==> config.mk <==
export PLATFORM = asap7
export DESIGN_NAME = dcache_2way
export DESIGN_NICKNAME = d
export VERILOG_FILES = /design/src/rtl/dcache_2way.sv
export SDC_FILE = /design/constraint.sdc
export NUM_CORES = 1
export LEC_CHECK = 0
export BUFFER_PORTS_ARGS = -buffer_cell BUFx2_ASAP7_75t_R
export CAP_MARGIN = 10
export CELL_PAD_IN_SITES_DETAIL_PLACEMENT = 0
export CELL_PAD_IN_SITES_GLOBAL_PLACEMENT = 1
export CORE_MARGIN = 1
export CORE_UTILIZATION = 45
export CORNER = BC
export DETAILED_ROUTE_END_ITERATION = 6
export GPL_TIMING_DRIVEN = 0
export HOLD_SLACK_MARGIN = 2.0
export PLACE_DENSITY_LB_ADDON = 0.15
export SLEW_MARGIN = 30
export SYNTH_ARGS = -nofsm -noshare
export SYNTH_HDL_FRONTEND = slang
export SYNTH_SLANG_ARGS = --single-unit
==> constraint.sdc <==
# times in ps, capacitances in fF
create_clock -name Clk -period 280 [get_ports Clk]
set_input_delay 28 -clock Clk [delete_from_list [all_inputs] [get_ports Clk]]
set_output_delay 28 -clock Clk [all_outputs]
set_load 2 [all_outputs]
==> src/rtl/dcache_2way.sv <==
// Two-way set-associative, write-back, write-allocate data cache with per-set LRU replacement.
// Optional hit/miss counters are enabled by defining DCACHE_PERF_CNT_EN.
module dcache_2way #(
    parameter int unsigned ADDR_W   = 8,
    parameter int unsigned WORD_W   = 8,
    parameter int unsigned OFFSET_W = 2,
    parameter int unsigned INDEX_W  = 2
) (
    input  logic                         Clk,
    input  logic                         Reset,
    input  logic                         Read,
    input  logic                         Write,
    input  logic [ADDR_W-1:0]            Address,
    input  logic [WORD_W-1:0]            Write_Data,
    output logic [WORD_W-1:0]            Read_Data,
    output logic                         Busy_Wait,
    output logic                         Mem_Read,
    output logic                         Mem_Write,
    output logic [ADDR_W-OFFSET_W-1:0]   Mem_Address,
    output logic [(WORD_W<<OFFSET_W)-1:0] Mem_WriteData,
    input  logic [(WORD_W<<OFFSET_W)-1:0] Mem_ReadData,
    input  logic                         Mem_BusyWait
`ifdef DCACHE_PERF_CNT_EN
    ,
    output logic [15:0]                  Hit_Count,
    output logic [15:0]                  Miss_Count
`endif
);

    localparam int unsigned TAG_W   = ADDR_W - INDEX_W - OFFSET_W;
    localparam int unsigned BLOCK_W = WORD_W << OFFSET_W;
    localparam int unsigned SETS    = 1 << INDEX_W;
    localparam int unsigned WORDS   = 1 << OFFSET_W;

    typedef enum logic [1:0] {StIdle, StWriteBack, StMemRead, StUpdate} state_t;

    state_t                   state_q;
    logic [1:0][SETS-1:0]     valid_q;
    logic [1:0][SETS-1:0]     dirty_q;
    logic [SETS-1:0]          lru_q;
    logic [TAG_W-1:0]         tag_q  [2][SETS];
    logic [BLOCK_W-1:0]       data_q [2][SETS];
    logic [BLOCK_W-1:0]       fill_q;
    logic                     victim_q;
    logic                     mem_read_q;
    logic                     mem_write_q;

    logic [TAG_W-1:0]         addr_tag;
    logic [INDEX_W-1:0]       addr_index;
    logic [OFFSET_W-1:0]      addr_offset;
    logic                     req;
    logic                     hit_way0;
    logic                     hit_way1;
    logic                     hit;
    logic                     hit_way;
    logic                     victim;
    logic                     victim_dirty;
    logic [BLOCK_W-1:0]       hit_block;
    logic [BLOCK_W-1:0]       wr_block;
    logic [WORD_W-1:0]        hit_word;

    assign addr_tag    = Address[ADDR_W-1 -: TAG_W];
    assign addr_index  = Address[OFFSET_W +: INDEX_W];
    assign addr_offset = Address[OFFSET_W-1:0];
    assign req         = Read | Write;

    assign hit_way0 = valid_q[0][addr_index] && (tag_q[0][addr_index] == addr_tag);
    assign hit_way1 = valid_q[1][addr_index] && (tag_q[1][addr_index] == addr_tag);
    assign hit      = hit_way0 | hit_way1;
    assign hit_way  = hit_way1;
    assign hit_block = data_q[hit_way][addr_index];

    // Invalid ways are filled first (way 0 preferred) before LRU is consulted.
    assign victim = !valid_q[0][addr_index] ? 1'b0 :
                    !valid_q[1][addr_index] ? 1'b1 : lru_q[addr_index];
    assign victim_dirty = valid_q[victim][addr_index] && dirty_q[victim][addr_index];

    always_comb begin
        hit_word = '0;
        wr_block = hit_block;
        for (int k = 0; k < WORDS; k++) begin
            if (addr_offset == OFFSET_W'(k)) begin
                hit_word = hit_block[k*WORD_W +: WORD_W];
                wr_block[k*WORD_W +: WORD_W] = Write_Data;
            end
        end
    end

    assign Read_Data     = (state_q == StIdle && hit) ? hit_word : '0;
    assign Busy_Wait     = req && !(state_q == StIdle && hit);
    assign Mem_Read      = mem_read_q;
    assign Mem_Write     = mem_write_q;
    assign Mem_Address   = (state_q == StWriteBack) ? {tag_q[victim_q][addr_index], addr_index}
                                                    : {addr_tag, addr_index};
    assign Mem_WriteData = data_q[victim_q][addr_index];

    always_ff @(posedge Clk) begin
        if (Reset) begin
            state_q     <= StIdle;
            valid_q     <= '0;
            dirty_q     <= '0;
            lru_q       <= '0;
            victim_q    <= 1'b0;
            mem_read_q  <= 1'b0;
            mem_write_q <= 1'b0;
        end else begin
            case (state_q)
                StIdle: begin
                    if (req) begin
                        if (hit) begin
                            lru_q[addr_index] <= ~hit_way;
                            if (Write) begin
                                data_q[hit_way][addr_index]  <= wr_block;
                                dirty_q[hit_way][addr_index] <= 1'b1;
                            end
                        end else begin
                            victim_q <= victim;
                            if (victim_dirty) begin
                                state_q     <= StWriteBack;
                                mem_write_q <= 1'b1;
                            end else begin
                                state_q    <= StMemRead;
                                mem_read_q <= 1'b1;
                            end
                        end
                    end
                end
                StWriteBack: begin
                    if (!Mem_BusyWait) begin
                        state_q     <= StMemRead;
                        mem_write_q <= 1'b0;
                        mem_read_q  <= 1'b1;
                    end
                end
                StMemRead: begin
                    if (!Mem_BusyWait) begin
                        fill_q     <= Mem_ReadData;
                        state_q    <= StUpdate;
                        mem_read_q <= 1'b0;
                    end
                end
                StUpdate: begin
                    // LRU is left alone; the hit that follows the fill updates it.
                    data_q[victim_q][addr_index]  <= fill_q;
                    tag_q[victim_q][addr_index]   <= addr_tag;
                    valid_q[victim_q][addr_index] <= 1'b1;
                    dirty_q[victim_q][addr_index] <= 1'b0;
                    state_q                       <= StIdle;
                end
                default: state_q <= StIdle;
            endcase
        end
    end

`ifdef DCACHE_PERF_CNT_EN
    logic [15:0] hit_cnt_q;
    logic [15:0] miss_cnt_q;

    always_ff @(posedge Clk) begin
        if (Reset) begin
            hit_cnt_q  <= '0;
            miss_cnt_q <= '0;
        end else if (state_q == StIdle && req) begin
            if (hit && hit_cnt_q != 16'hFFFF) begin
                hit_cnt_q <= hit_cnt_q + 16'd1;
            end
            if (!hit && miss_cnt_q != 16'hFFFF) begin
                miss_cnt_q <= miss_cnt_q + 16'd1;
            end
        end
    end

    assign Hit_Count  = hit_cnt_q;
    assign Miss_Count = miss_cnt_q;
`endif

endmodule

# --- After elaboration in Yosys (flattened, before gate mapping) ---
# Memory sizes are Yosys's and may differ from the RTL's. A register that Yosys moved wholly into a read port is not among the register bits.
# Index checks and enable logic that the tools add are counted.
# Widths: inputs -> output; s select.
word_totals:
  register_bits: 57
  latchBits: 0
  ram_bits: 288
  romBits: 0
  in_bits: 53
  out_inout_bits: 49
  word_cells: 160
  memories: 2
classes:
  add_sub_neg: 0
  mul: 0
  n_div: 0
  magnitude_cmp: 9
  n_eq_ne: 16
  shifts: 0
  n_mux: 89
  n_bitwise: 11
  reduce_logical: 23
mem_list:
  columns: ["name", "depth", "width", "rd", "rd_ports_with_merged_regs", "write_ports", "line_no", "text"]
  rows:
  - ["data_q", 2, 128, 2, 1, 1, "42", "logic [BLOCK_W-1:0] data_q [2][SETS];"]
  - ["tag_q", 2, 16, 3, 1, 1, "41", "logic [TAG_W-1:0] tag_q [2][SETS];"]
op_table:
  columns: ["operator", "n"]
  rows:
  - ["$mux 128", 4]
  - ["$mux 32", 5]
  - ["$bmux 32 s2", 2]
  - ["$reduce_or 128->1", 1]
  - ["$mux 8", 12]
  - ["$demux 32 s2", 1]
  - ["$mux 4", 13]
  - ["$mux 1", 28]
  - ["$bmux 4 s2", 3]
  - ["$mux 16", 1]
  - ["$ne 2x2->1 const B", 8]
  - ["$or 8x8->8", 2]
  - ["$pmux 8 s2", 1]
  - ["$bmux 1 s2", 5]
  - ["$mux 2", 5]
  - ["$logic_and 1x1->1", 9]
  - ["$reduce_and 3->1", 3]
  - ["$and 8x8->8", 1]
  - ["$demux 4 s1", 2]
  - ["$demux 4 s2", 1]
  - ["$eq 2x2->1 const B", 4]
  - ["$eq 4x4->1", 2]
  - ["$not 8->8", 1]
  - ["$pmux 2 s4", 1]
  - ["other kinds (22)", 33]

# --- Logic depth before layout (Yosys ltp) ---
# Gate-level depths: netlist of run 1.
logic_depth:
  depth_word: 15
  mapped_depth: 14
  depth_no_buf: 9

# --- Worst setup path after synthesis of run 1 ---
# OpenSTA, ideal clock, no wires.
synth_timing:
  path_kind: "input port to output port"
  startpoint: "in Address[2]"
  endpoint: "out Read_Data[2]"
  arrival_ps: 276.2
  required_ps: 252.0
  slack_ps: -24.2
  stages: 13
  path_buffers: 4
  cell_sequence: "BUFx3 NAND2x1 OA211x2 OA21x2 OA211x2 BUFx4f BUFx3 BUFx2 AND4x1 AOI211x1 OR4x1 AO22x1 OA21x2"
synth_between:
  elab_chain_cells: 15
  elab_cells_between_ends: 26
  classes_between: "2 x eq/ne; 18 x mux; 2 x bitwise; 3 x reduce/logical; 1 x memory"
synth_lines:
  columns: ["item", "line_no", "text"]
  rows:
  - ["from (decl)", "13", "input logic [ADDR_W-1:0] Address,"]
  - ["$not 2->3 (not written as such)", "67, 68, 71", null]
  - ["$bmux 4 s2", "68", "assign hit_way1 = valid_q[1][addr_index] && (tag_q[1][addr_index] == addr_tag);"]
  - ["$mux 4 (not written as such) (2 in a row)", "68", null]
  - ["$eq 4x4->1", "68", null]
  - ["$logic_and 1x1->1", "68", null]
  - ["$mem_v2 2x128", null, null]
  - ["$bmux 32 s2", "71", "assign hit_block = data_q[hit_way][addr_index];"]
  - ["$mux 32 (not written as such) (2 in a row)", "71", null]
  - ["$mux 8 (4 in a row)", "82", "if (addr_offset == OFFSET_W'(k)) begin"]
  - ["$mux 8 (*)", "89", "assign Read_Data = (state_q == StIdle && hit) ? hit_word : '0;"]
  - ["to (decl)", "15", "output logic [WORD_W-1:0] Read_Data,"]
# Mark *: on every way between the ends. The rest lies on a longest branch, timed or not. The select of a mux whose other input is x is not followed.

==> flow_metrics.py, run 1 <==
metrics = {
    "critical_path": {
        "critPathMaxFanout": 10,
        "path_buf_inv": 4,
        "critPathTopFamily": "compound AO/OA/AOI/OAI gates",
        "crit_type": "flop to output port",
        "endpoint_kind": "output port",
        "cp.depth": 13,
        "r2r-start": "tag_q[1][2]",
        "reg2reg_depth": 17,
        "slowest_stage": "DFFHQNx1",
        "crit_required_ps": 252,
        "timing.rr.end": "data_q[0][46]",
        "cp.arrival_ps": 383,
        "crit_start": "tag_q[1][2]",
        "crit_path_max_incr_delay_ps": 43,
        "crit_top_cell": "BUFx12f",
        "endpoint": "Read_Data[2]",
        "worst_setup_path_start_kind": "flop",
        "crit_chain": "NAND2x1 -> OA211x2 -> OR3x1 -> AO222x2 -> OR2x6 -> BUFx12f -> BUFx12f -> BUFx12f -> AOI211x1 -> OR4x1 -> AO22x1 -> OA21x2 -> BUFx3",
        "rrSetupSlack_ps": -111,
    },
    "timing": {
        "setup_viol": 312,
        "fmax_ghz": 2.43,
        "setup_slack_ps": -131,
        "worst_pin_slew_ps": 85.9,
        "finClkSkew_ps": 14.4,
        "rsz0062_at_grt": "true",
        "relSlewSlack_pct": 73.2,
        "tns_ps": -19381,
        "finalCriticalPeriod_ps": 411,
        "holdWs_ps": 4.32,
        "hold_violations": 0,
        "fin_crit_sh_pct": 147,
        "finalMaxSlewViolations": 0,
    },
    "synth": {
        "yosysWarnings": 1,
        "synth-async-reset-ratio_pct": 0,
        "synth_flop_cell": "DFFHQNx1",
        "yosysUniqueCellTypes": 35,
        "synth_top_area_share_pct": 33.1,
        "synth_area_um2": 305,
        "synth_seq_area_share_pct": 33.1,
        "synthTopCellsByArea": "DFFHQNx1 (33%), NAND2x1 (7.6%), AOI22x1 (7.4%)",
        "syn_inst": 2362,
        "yosysTopAreaCell": "DFFHQNx1",
        "yosysMostFrequentCell": "DFFHQNx1",
        "synth_nets": 2415,
        "ys_top_cells_by_count": "DFFHQNx1 (346), NAND2x1 (265), BUFx2 (205)",
        "avgSynthCellArea_um2": 0.129,
        "ys_ff_latch": 346,
    },
    "place": {
        "pre_cts_slack_ps": -108,
        "gp_congestion": 0.669,
        "hpwl_um": 7930,
        "io_buffer_count": 99,
    },
    "floorplan": {
        "core_region_area_um2": 673,
        "fp.dieArea_um2": 786,
        "start_util_pct": 45.3,
        "num_io_pins": 102,
        "die_w_um": 28.0,
        "fp-row-count": 96,
        "die_h_um": 28.0,
    },
    "final_layout": {
        "fill_cells": 3478,
        "nets": 2835,
        "drive_above_1_share_pct": 46.6,
        "syn_to_final_growth_pct": 25.9,
        "antenna_cells": 0,
    },
    "pwr": {
        "pwr_density_cell_nw_per_um2": 16400,
        "p_leak_nw": 296,
        "irDropWorstVdd_mv": 6.64,
    },
    "global_route": {
        "grt_max_degree": 24,
        "grt_pass1_vias": 22600,
        "grt_pass1_wl_um": 15900,
        "grt.overflow.total": 0,
        "grt_util_all_layers_pct": 17.3,
    },
    "clocking": {
        "htreeDepth": 1,
        "clock_latency_ps": 78,
        "cts-root-buf": "BUFx8",
        "cts_buffer_depth": 3,
        "cts_sinks": 346,
        "clk_pin_slew_ps": 15,
        "cts_buffers": 21,
        "cts_tree": "done",
    },
    "run_status": {
        "violations": "negative setup slack",
        "status": "finished with violations",
    },
    "drt": {
        "vias": 27700,
        "firstDrtPassIters": 7,
        "detail-route-antenna-nets": 0,
        "drc": 0,
        "finalWirelength_um": 12200,
        "drtIter0Drc": 569,
        "drt-vias-per-instance": 9.12,
        "route.detailed.wl_per_inst_um": 4.02,
    },
    "run": {
        "drv_cap": 0,
    },
    "worst_hold_path": {
        "hp-class": "input pin to flop",
    },
}
-- power breakdown --
group | internal (mW) | total [mW] | leakage (nW) | switching, mW
Clock | 0.832 | 1.56 | 8.42 | 0.727
Sequential | 2.42 | 2.77 | 47.4 | 0.354
Combinational | 1.02 | 1.95 | 241 | 0.935
-- area by class of cell --
type	instances	area, um^2	area share [%]
clock inverter	5	0.437	0.114
multi-input combinational	1618	187	48.6
clock buffer	32	8.24	2.14
sequential	346	101	26.3
tap	241	7.03	1.83
inverter	161	7.10	1.85
timing repair buffer	402	41.3	10.7
buffer	232	32.7	8.50
-- metrics by stage --
step                      instances  total power [mW]  util [%]  area [um^2]
after floorplan                2362              4.08         -          309
after global placement         2702              4.39      48.1          324
after detailed placement       2702              4.41      48.1          324
after CTS                      2972              6.19      55.0          370
after global routing           3037              6.39      57.1          384
final                          3037              6.28      57.1          384
-- worst min path at each step --
stage	start	end	slack [ps]	cells past startpoint
2_1_floorplan	Mem_ReadData[13]	fill_q[13]	32	1
3_3_place_gp	valid_q[7]	valid_q[7]	34	1
3_5_place_dp	valid_q[7]	valid_q[7]	35	1
4_1_cts	Mem_ReadData[8]	fill_q[8]	2	5
5_1_grt	Mem_ReadData[31]	fill_q[31]	2	5
6_report	Mem_ReadData[21]	fill_q[21]	4	5
-- registers in the layout, summed over array words and instances (netlist names), named ones only --
signal,flops
lru_q,4
fill_q,32
Mem_Read,1
state_q,2
valid_q,8
dirty_q,8
victim_q,1
data_q,256
Mem_Write,1
tag_q,32
-- cell families after synthesis --
logic type / Yosys count / synth area share, %
buffers and inverters: 398 / 8.29
XOR/XNOR: 4 / 0.210
AO/OA/AOI/OAI: 800 / 33.9
AND/OR/NAND/NOR: 814 / 24.5
flip-flops: 346 / 33.1
-- timing repair --
action,4_1_cts,5_1_grt
gates cloned,25,20
hold buffers,135,0
pin swaps,111,79
endpoints found under the setup margin,305,312
setup buffers,74,55
endpoints found under the hold margin,108,0
resized for setup,414,178
-- layout by cell type, fill, tap and decap left out, types with 76 or more instances in the layout --
| cell type | Yosys | routed |
|---|---|---|
| BUFx3 | 21 | 131 |
| OA21x2 | 151 | 151 |
| AO21x1 | 130 | 124 |
| BUFx6f | 5 | 96 |
| BUFx2 | 205 | 280 |
| AND4x1 | 115 | 115 |
| DFFHQNx1 | 346 | 346 |
| OA211x2 | 146 | 146 |
| AOI211x1 | 76 | 76 |
| INVx1 | 159 | 158 |
| BUFx12f | 0 | 90 |
| NAND2x1 | 265 | 253 |
| AOI22x1 | 155 | 155 |
| AND2x2 | 193 | 122 |
-- routing by layer --
| layer | routed length (um) | vias to the layer above | track usage [%] |
|---|---|---|---|
| M4 | 1910 | 415 | 6.77 |
| M7 | 1 | - | 0 |
| M6 | 10 | 4 | 0 |
| M3 | 5650 | 2683 | 34.5 |
| M5 | 601 | 20 | 5.20 |
| M2 | 4030 | 15300 | 38.3 |
| M1 | - | 9293 | - |
-- worst register-to-register path, stage by stage (launching register included) --
cell and delay [ps]:
DFFHQNx1 43, NAND2x1 7, OA211x2 29, OR3x1 26, AO222x2 36, OR2x6 23, BUFx6f 13, BUFx12f 13
BUFx6f 18, BUFx6f 12, NAND3x2 12, BUFx6f 17, BUFx12f 12, AOI211x1 18, BUFx6f 21, BUFx12f 42
OA21x2 18, AOI22x1 11
Note: power is estimated with default switching activity, not from simulation.
==> run 2: changes to the inputs <==
--- a/config.mk
+++ b/config.mk
@@ -15,7 +15,7 @@
 export DETAILED_ROUTE_END_ITERATION = 6
 export GPL_TIMING_DRIVEN = 0
 export HOLD_SLACK_MARGIN = 2.0
-export PLACE_DENSITY_LB_ADDON = 0.15
+export PLACE_DENSITY = 0.82
 export SLEW_MARGIN = 30
 export SYNTH_ARGS = -nofsm -noshare
 export SYNTH_HDL_FRONTEND = slang
==> run 2 against run 1 <==
The flow still finishes with violations (negative setup slack). Wire length is 2.0% lower. Design area is 0.57% lower. Clock power is 3% lower. Via count hardly changed. First-iteration DRC count is 13% higher. Critical path type unchanged. Largest cell class unchanged.
==> flow_metrics.py, run 2 (synthesis gave the netlist of run 1 again) <==
metrics = {
    "critical_path": {
        "crit_path_max_incr_delay_ps": 41,
        "critPathMaxFanout": 11,
        "slowest_stage": "DFFHQNx1",
        "path_buf_inv": 4,
        "critPathTopFamily": "compound AO/OA/AOI/OAI gates",
        "cp.arrival_ps": 390,
        "crit_type": "flop to output port",
        "worst_setup_path_start_kind": "flop",
        "endpoint_kind": "output port",
        "crit_chain": "NAND2x1 -> OA211x2 -> OA21x2 -> OA211x2 -> BUFx6f -> BUFx12f -> BUFx6f -> AND4x1 -> AOI211x1 -> OR4x1 -> AO22x1 -> OA21x2 -> BUFx3",
        "crit_required_ps": 252,
    },
    "final_layout": {
        "multi_input_area_um2": 185,
        "nets": 2828,
        "reg_top3": "data_q (256), fill_q (32), tag_q (32)",
        "fill_cells": 3350,
        "final_cell_mix": "DFFHQNx1 (346), BUFx2 (280), NAND2x1 (249), INVx1 (159), AOI22x1 (155)",
        "regMostFlops": "data_q",
        "register_area_um2": 101,
        "antenna_cells": 0,
        "drive_above_1_share_pct": 46.1,
        "syn_to_final_growth_pct": 25.2,
        "stdcell_count": 3030,
        "fin_util_pct": 56.7,
        "largest_reg_flops": 256,
        "layout_commonest_cell": "DFFHQNx1",
    },
    "timing": {
        "worst_pin_slew_ps": 75.1,
        "setup_viol": 308,
        "fmax_ghz": 2.39,
        "finalMaxSlewViolations": 0,
        "finClkSkew_ps": 9.21,
        "fin_crit_sh_pct": 149,
        "hold_violations": 0,
        "relSlewSlack_pct": 76.5,
        "setup_slack_ps": -138,
        "rsz0062_at_grt": "true",
        "finalCriticalPeriod_ps": 418,
    },
    "global_route": {
        "grt_util_all_layers_pct": 16.9,
        "grt_max_degree": 24,
        "grt_pass1_vias": 23500,
        "grt_pass1_wl_um": 15700,
        "grt.overflow.total": 0,
    },
    "clocking": {
        "cts_buffer_depth": 3,
        "cts_buffers": 20,
        "cts_tree": "done",
        "htreeDepth": 1,
        "clk_pin_slew_ps": 17,
        "clock_latency_ps": 76,
        "cts_sinks": 346,
        "cts-root-buf": "BUFx8",
    },
    "worst_hold_path": {
        "hp-class": "input pin to flop",
    },
    "pwr": {
        "irDropWorstVdd_mv": 5.79,
        "p_total_mw": 6.24,
        "pwr_density_cell_nw_per_um2": 16300,
        "p_leak_nw": 295,
    },
    "drt": {
        "firstDrtPassIters": 4,
        "drc": 0,
        "drt-vias-per-instance": 9.15,
        "route.detailed.wl_per_inst_um": 3.95,
        "finalWirelength_um": 12000,
        "vias": 27700,
        "detail-route-antenna-nets": 0,
        "drtIter0Drc": 644,
    },
    "place": {
        "pre_cts_slack_ps": -110,
        "hpwl_um": 7740,
        "gp_congestion": 0.689,
        "io_buffer_count": 99,
        "dpl.cell_count": 2702,
    },
    "floorplan": {
        "die_w_um": 28.0,
        "num_io_pins": 102,
        "die_h_um": 28.0,
        "fp-row-count": 96,
        "start_util_pct": 45.3,
        "core_region_area_um2": 673,
        "fp.dieArea_um2": 786,
    },
    "run_status": {
        "violations": "negative setup slack",
        "status": "finished with violations",
    },
    "run": {
        "drv_cap": 0,
    },
}
-- run 2: changes by cell type in the layout (fill, tap and decap cells not counted), sizes merged --
cell  delta
BUF      -7
-- run 2: tightest hold or removal path, cell delays in order --
cell and delay, ps:
BUFx2 12, NOR2x1 13, OR4x1 18, AOI211x1 17
-- run 2: cell type report --
class	instances	area share [%]
buffer	233	8.74
clock buffer	31	2.08
multi-input combinational	1618	48.5
sequential	346	26.4
tap	241	1.84
timing repair buffer	395	10.4
clock inverter	5	0.107
inverter	161	1.85
-- run 2: per-stage QoR --
stage	area (um^2)	TNS (ps)	hold slack, ps
after floorplan	309	-1399	31.6
after global placement	324	-23102	34.5
after detailed placement	324	-23255	34.8
after CTS	365	-10798	2.17
after global routing	382	-19111	6.36
final	382	-17389	4.57
-- run 2: worst paths after layout --
kind,startpoint,end,slack [ps],cells past startpoint
worst max-delay path,tag_q[1][9],Read_Data[2],-138,13
worst min-delay path,Read,flop,5,4
worst max register to register,tag_q[1][10],data_q[0][124],-82,16
worst min register to register,valid_q[7],valid_q[7],35,1
-- run 2: power by group --
part / total (mW) / switching [mW] / leakage (nW) / internal (mW)
clock: 1.51 / 0.711 / 8.11 / 0.803
sequential: 2.77 / 0.352 / 47.4 / 2.42
combinational: 1.96 / 0.937 / 239 / 1.02
total: 6.24 / 2.00 / 295 / 4.24
-- run 2: per-layer routing --
layer  vias up  share of wire, %  routed length [um]  GRT usage, %
M5          58               6.6                 785          7.34
M3        2920                45                5420          32.5
M7           -              0.48                  57         0.685
M2       14900                29                3470          35.1
M1        9279                 -                   -             -
M6          21              0.43                  51         0.203
M4         583                18                2170          7.80
-- run 2: repair_timing --
| action | CTS | global route |
|---|---|---|
| setup endpoints to repair | 305 | 307 |
| endpoints found under the hold margin | 89 | 1 |
| gates resized for setup | 367 | 207 |
| pin swaps | 136 | 87 |
| setup buffers | 58 | 58 |
| cloned | 22 | 21 |
| hold buffers | 138 | 1 |
==> run 3: changes to the inputs <==
--- a/config.mk
+++ b/config.mk
@@ -10,12 +10,12 @@
 export CELL_PAD_IN_SITES_DETAIL_PLACEMENT = 0
 export CELL_PAD_IN_SITES_GLOBAL_PLACEMENT = 1
 export CORE_MARGIN = 1
-export CORE_UTILIZATION = 45
+export CORE_UTILIZATION = 50
 export CORNER = BC
 export DETAILED_ROUTE_END_ITERATION = 6
 export GPL_TIMING_DRIVEN = 0
 export HOLD_SLACK_MARGIN = 2.0
-export PLACE_DENSITY = 0.82
+export PLACE_DENSITY = 0.86
 export SLEW_MARGIN = 30
 export SYNTH_ARGS = -nofsm -noshare
 export SYNTH_HDL_FRONTEND = slang
==> constraint.sdc (replaced) <==
# times in ps, capacitances in fF
create_clock -name Clk -period 450 [get_ports Clk]
set_input_delay 45 -clock Clk [delete_from_list [all_inputs] [get_ports Clk]]
set_output_delay 45 -clock Clk [all_outputs]
set_load 2 [all_outputs]
==> run 3 against run 2 <==
The run still ends with negative setup slack unresolved. Clock skew grew 0.93 ps. Design area shrank 13%. Combinational power shrank 48%. Sequential power shrank 38%. Critical path depth shrank 1. Utilization shrank 1.9 points. Largest cell class unchanged.
==> flow_metrics.py, run 3 (synthesis gave the netlist of run 1 again) <==
metrics = {
    "global_route": {
        "grt_pass1_vias": 22500,
        "grt_pass1_wl_um": 14800,
        "grt.overflow.total": 0,
        "grt_util_all_layers_pct": 17.7,
        "grt_max_degree": 26,
    },
    "drt": {
        "m4_length_um": 1900,
        "vias": 25900,
        "finalWirelength_um": 10800,
        "wl_m2_um": 3310,
        "drc": 0,
        "route.detailed.wl_per_inst_um": 3.94,
        "detail-route-antenna-nets": 0,
        "drtIter0Drc": 643,
        "drt-vias-per-instance": 9.43,
        "wl_m3_um": 4870,
        "firstDrtPassIters": 5,
    },
    "timing": {
        "hold_violations": 0,
        "setup_viol": 1,
        "fmax_ghz": 2.22,
        "finClkSkew_ps": 10.1,
        "fin_crit_sh_pct": 100,
        "finalMaxSlewViolations": 0,
        "worst_pin_slew_ps": 100,
        "rsz0062_at_grt": "true",
        "tns_ps": -0.959,
        "relSlewSlack_pct": 68.6,
        "finalCriticalPeriod_ps": 451,
        "setup_slack_ps": -0.959,
    },
    "floorplan": {
        "num_io_pins": 102,
        "fp.dieArea_um2": 713,
        "start_util_pct": 50.3,
        "core_region_area_um2": 606,
        "fp-row-count": 91,
        "die_w_um": 26.7,
        "die_h_um": 26.7,
    },
    "run_status": {
        "status": "finished with violations",
        "violations": "negative setup slack",
    },
    "critical_path": {
        "endpoint": "Read_Data[7]",
        "reg2reg_depth": 12,
        "rrSetupSlack_ps": 81,
        "crit_required_ps": 405,
        "timing.rr.end": "data_q[0][45]",
        "endpoint_kind": "output port",
        "worst_setup_path_start_kind": "input pin",
        "r2r-start": "tag_q[1][2]",
        "critPathMaxFanout": 10,
        "crit_type": "input pin to output port",
        "crit_start": "Address[2]",
        "cp.arrival_ps": 406,
    },
    "clocking": {
        "cts_tree": "done",
        "cts_buffer_depth": 3,
        "cts_sinks": 346,
        "htreeDepth": 1,
        "cts_buffers": 20,
        "clock_latency_ps": 75,
        "clk_pin_slew_ps": 15,
        "cts-root-buf": "BUFx8",
    },
    "pwr": {
        "p_total_mw": 3.70,
        "p_leak_nw": 218,
        "irDropWorstVdd_mv": 3.62,
        "pwr_density_cell_nw_per_um2": 11100,
    },
    "final_layout": {
        "antenna_cells": 0,
        "final_cell_mix": "BUFx2 (357), DFFHQNx1 (346), NAND2x1 (265), AND2x2 (193), INVx1 (159)",
        "fill_cells": 3197,
        "postLayoutCellArea_um2": 332,
        "nets": 2608,
        "register_area_um2": 101,
        "layout_commonest_cell": "BUFx2",
        "drive_above_1_share_pct": 40.0,
        "syn_to_final_growth_pct": 8.96,
        "largest_reg_flops": 256,
        "reg_top3": "data_q (256), fill_q (32), tag_q (32)",
        "multi_input_area_um2": 179,
        "regMostFlops": "data_q",
    },
    "place": {
        "io_buffer_count": 99,
        "placed_area_um2": 318,
        "gp_congestion": 0.677,
        "hpwl_um": 7510,
    },
    "run": {
        "drv_cap": 0,
    },
    "worst_hold_path": {
        "hp-class": "input pin to flop",
    },
}
[run 3: power by group]
group	switching (mW)	leakage, nW	internal (mW)
registers	0.208	47.4	1.50
logic	0.536	162	0.480
clock network	0.452	8.51	0.520
[run 3: worst min path at each step]
stage | depth (start not counted) | slack, ps | to | startpoint
after CTS | 4 | 5 | fill_q[9] | Mem_ReadData[9]
after global routing | 4 | 5 | fill_q[13] | Mem_ReadData[13]
after floorplan | 1 | 34 | valid_q[5] | valid_q[5]
after detailed placement | 1 | 35 | valid_q[7] | valid_q[7]
final | 4 | 8 | fill_q[9] | Mem_ReadData[9]
after global placement | 1 | 35 | valid_q[7] | valid_q[7]
[run 3: final cells by class]
| cell class | count | share of cell area, % |
|---|---|---|
| plain buffers | 234 | 5.58 |
| clock buffers | 29 | 2.45 |
| clock inverters | 6 | 0.228 |
| inverters | 161 | 2.13 |
| multi-input cells | 1618 | 53.8 |
| flip-flops and latches | 346 | 30.3 |
| well taps | 182 | 1.60 |
| repair buffers | 174 | 3.85 |
[run 3: through the flow]
step,hold slack [ps],cells,worst slack (ps),utilization [%]
4_1_cts,5.25,2743,0.304,54.6
2_1_floorplan,33.8,2362,112,-
3_5_place_dp,34.9,2643,14.7,52.4
3_3_place_gp,34.5,2643,16.7,52.4
5_1_grt,5.21,2750,-2.07,54.8
6_report,7.60,2750,-0.959,54.8
[run 3: worst max-delay path: stages]
cell and delay [ps]:
BUFx2 17, BUFx3 22, BUFx2 28, BUFx2 32, NAND2x1 51, BUFx2 48
BUFx2 41, AOI211x1 14, OR4x1 38, AO22x1 23, OA21x2 18, BUFx2 15
[run 3: routing by layer]
metal  share of wire (%)  global-route usage (%)  vias to the layer above
M1                     -                       -                     8838
M2                    31                    37.7                    13900
M3                    45                    34.3                     2685
M4                    18                    8.36                      525
M5                   6.6                    6.73                       28
M6                  0.30                  0.0704                        2
M7                 0.074                   0.150                        -
[run 3: timing repair]
action / 4_1_cts / 5_1_grt
endpoints found under the hold margin: 40 / 0
endpoints found under the setup margin: 4 / 7
setup buffers: 0 / 9
pin swaps: 0 / 5
hold buffers: 66 / 0
resized for setup: 4 / 23
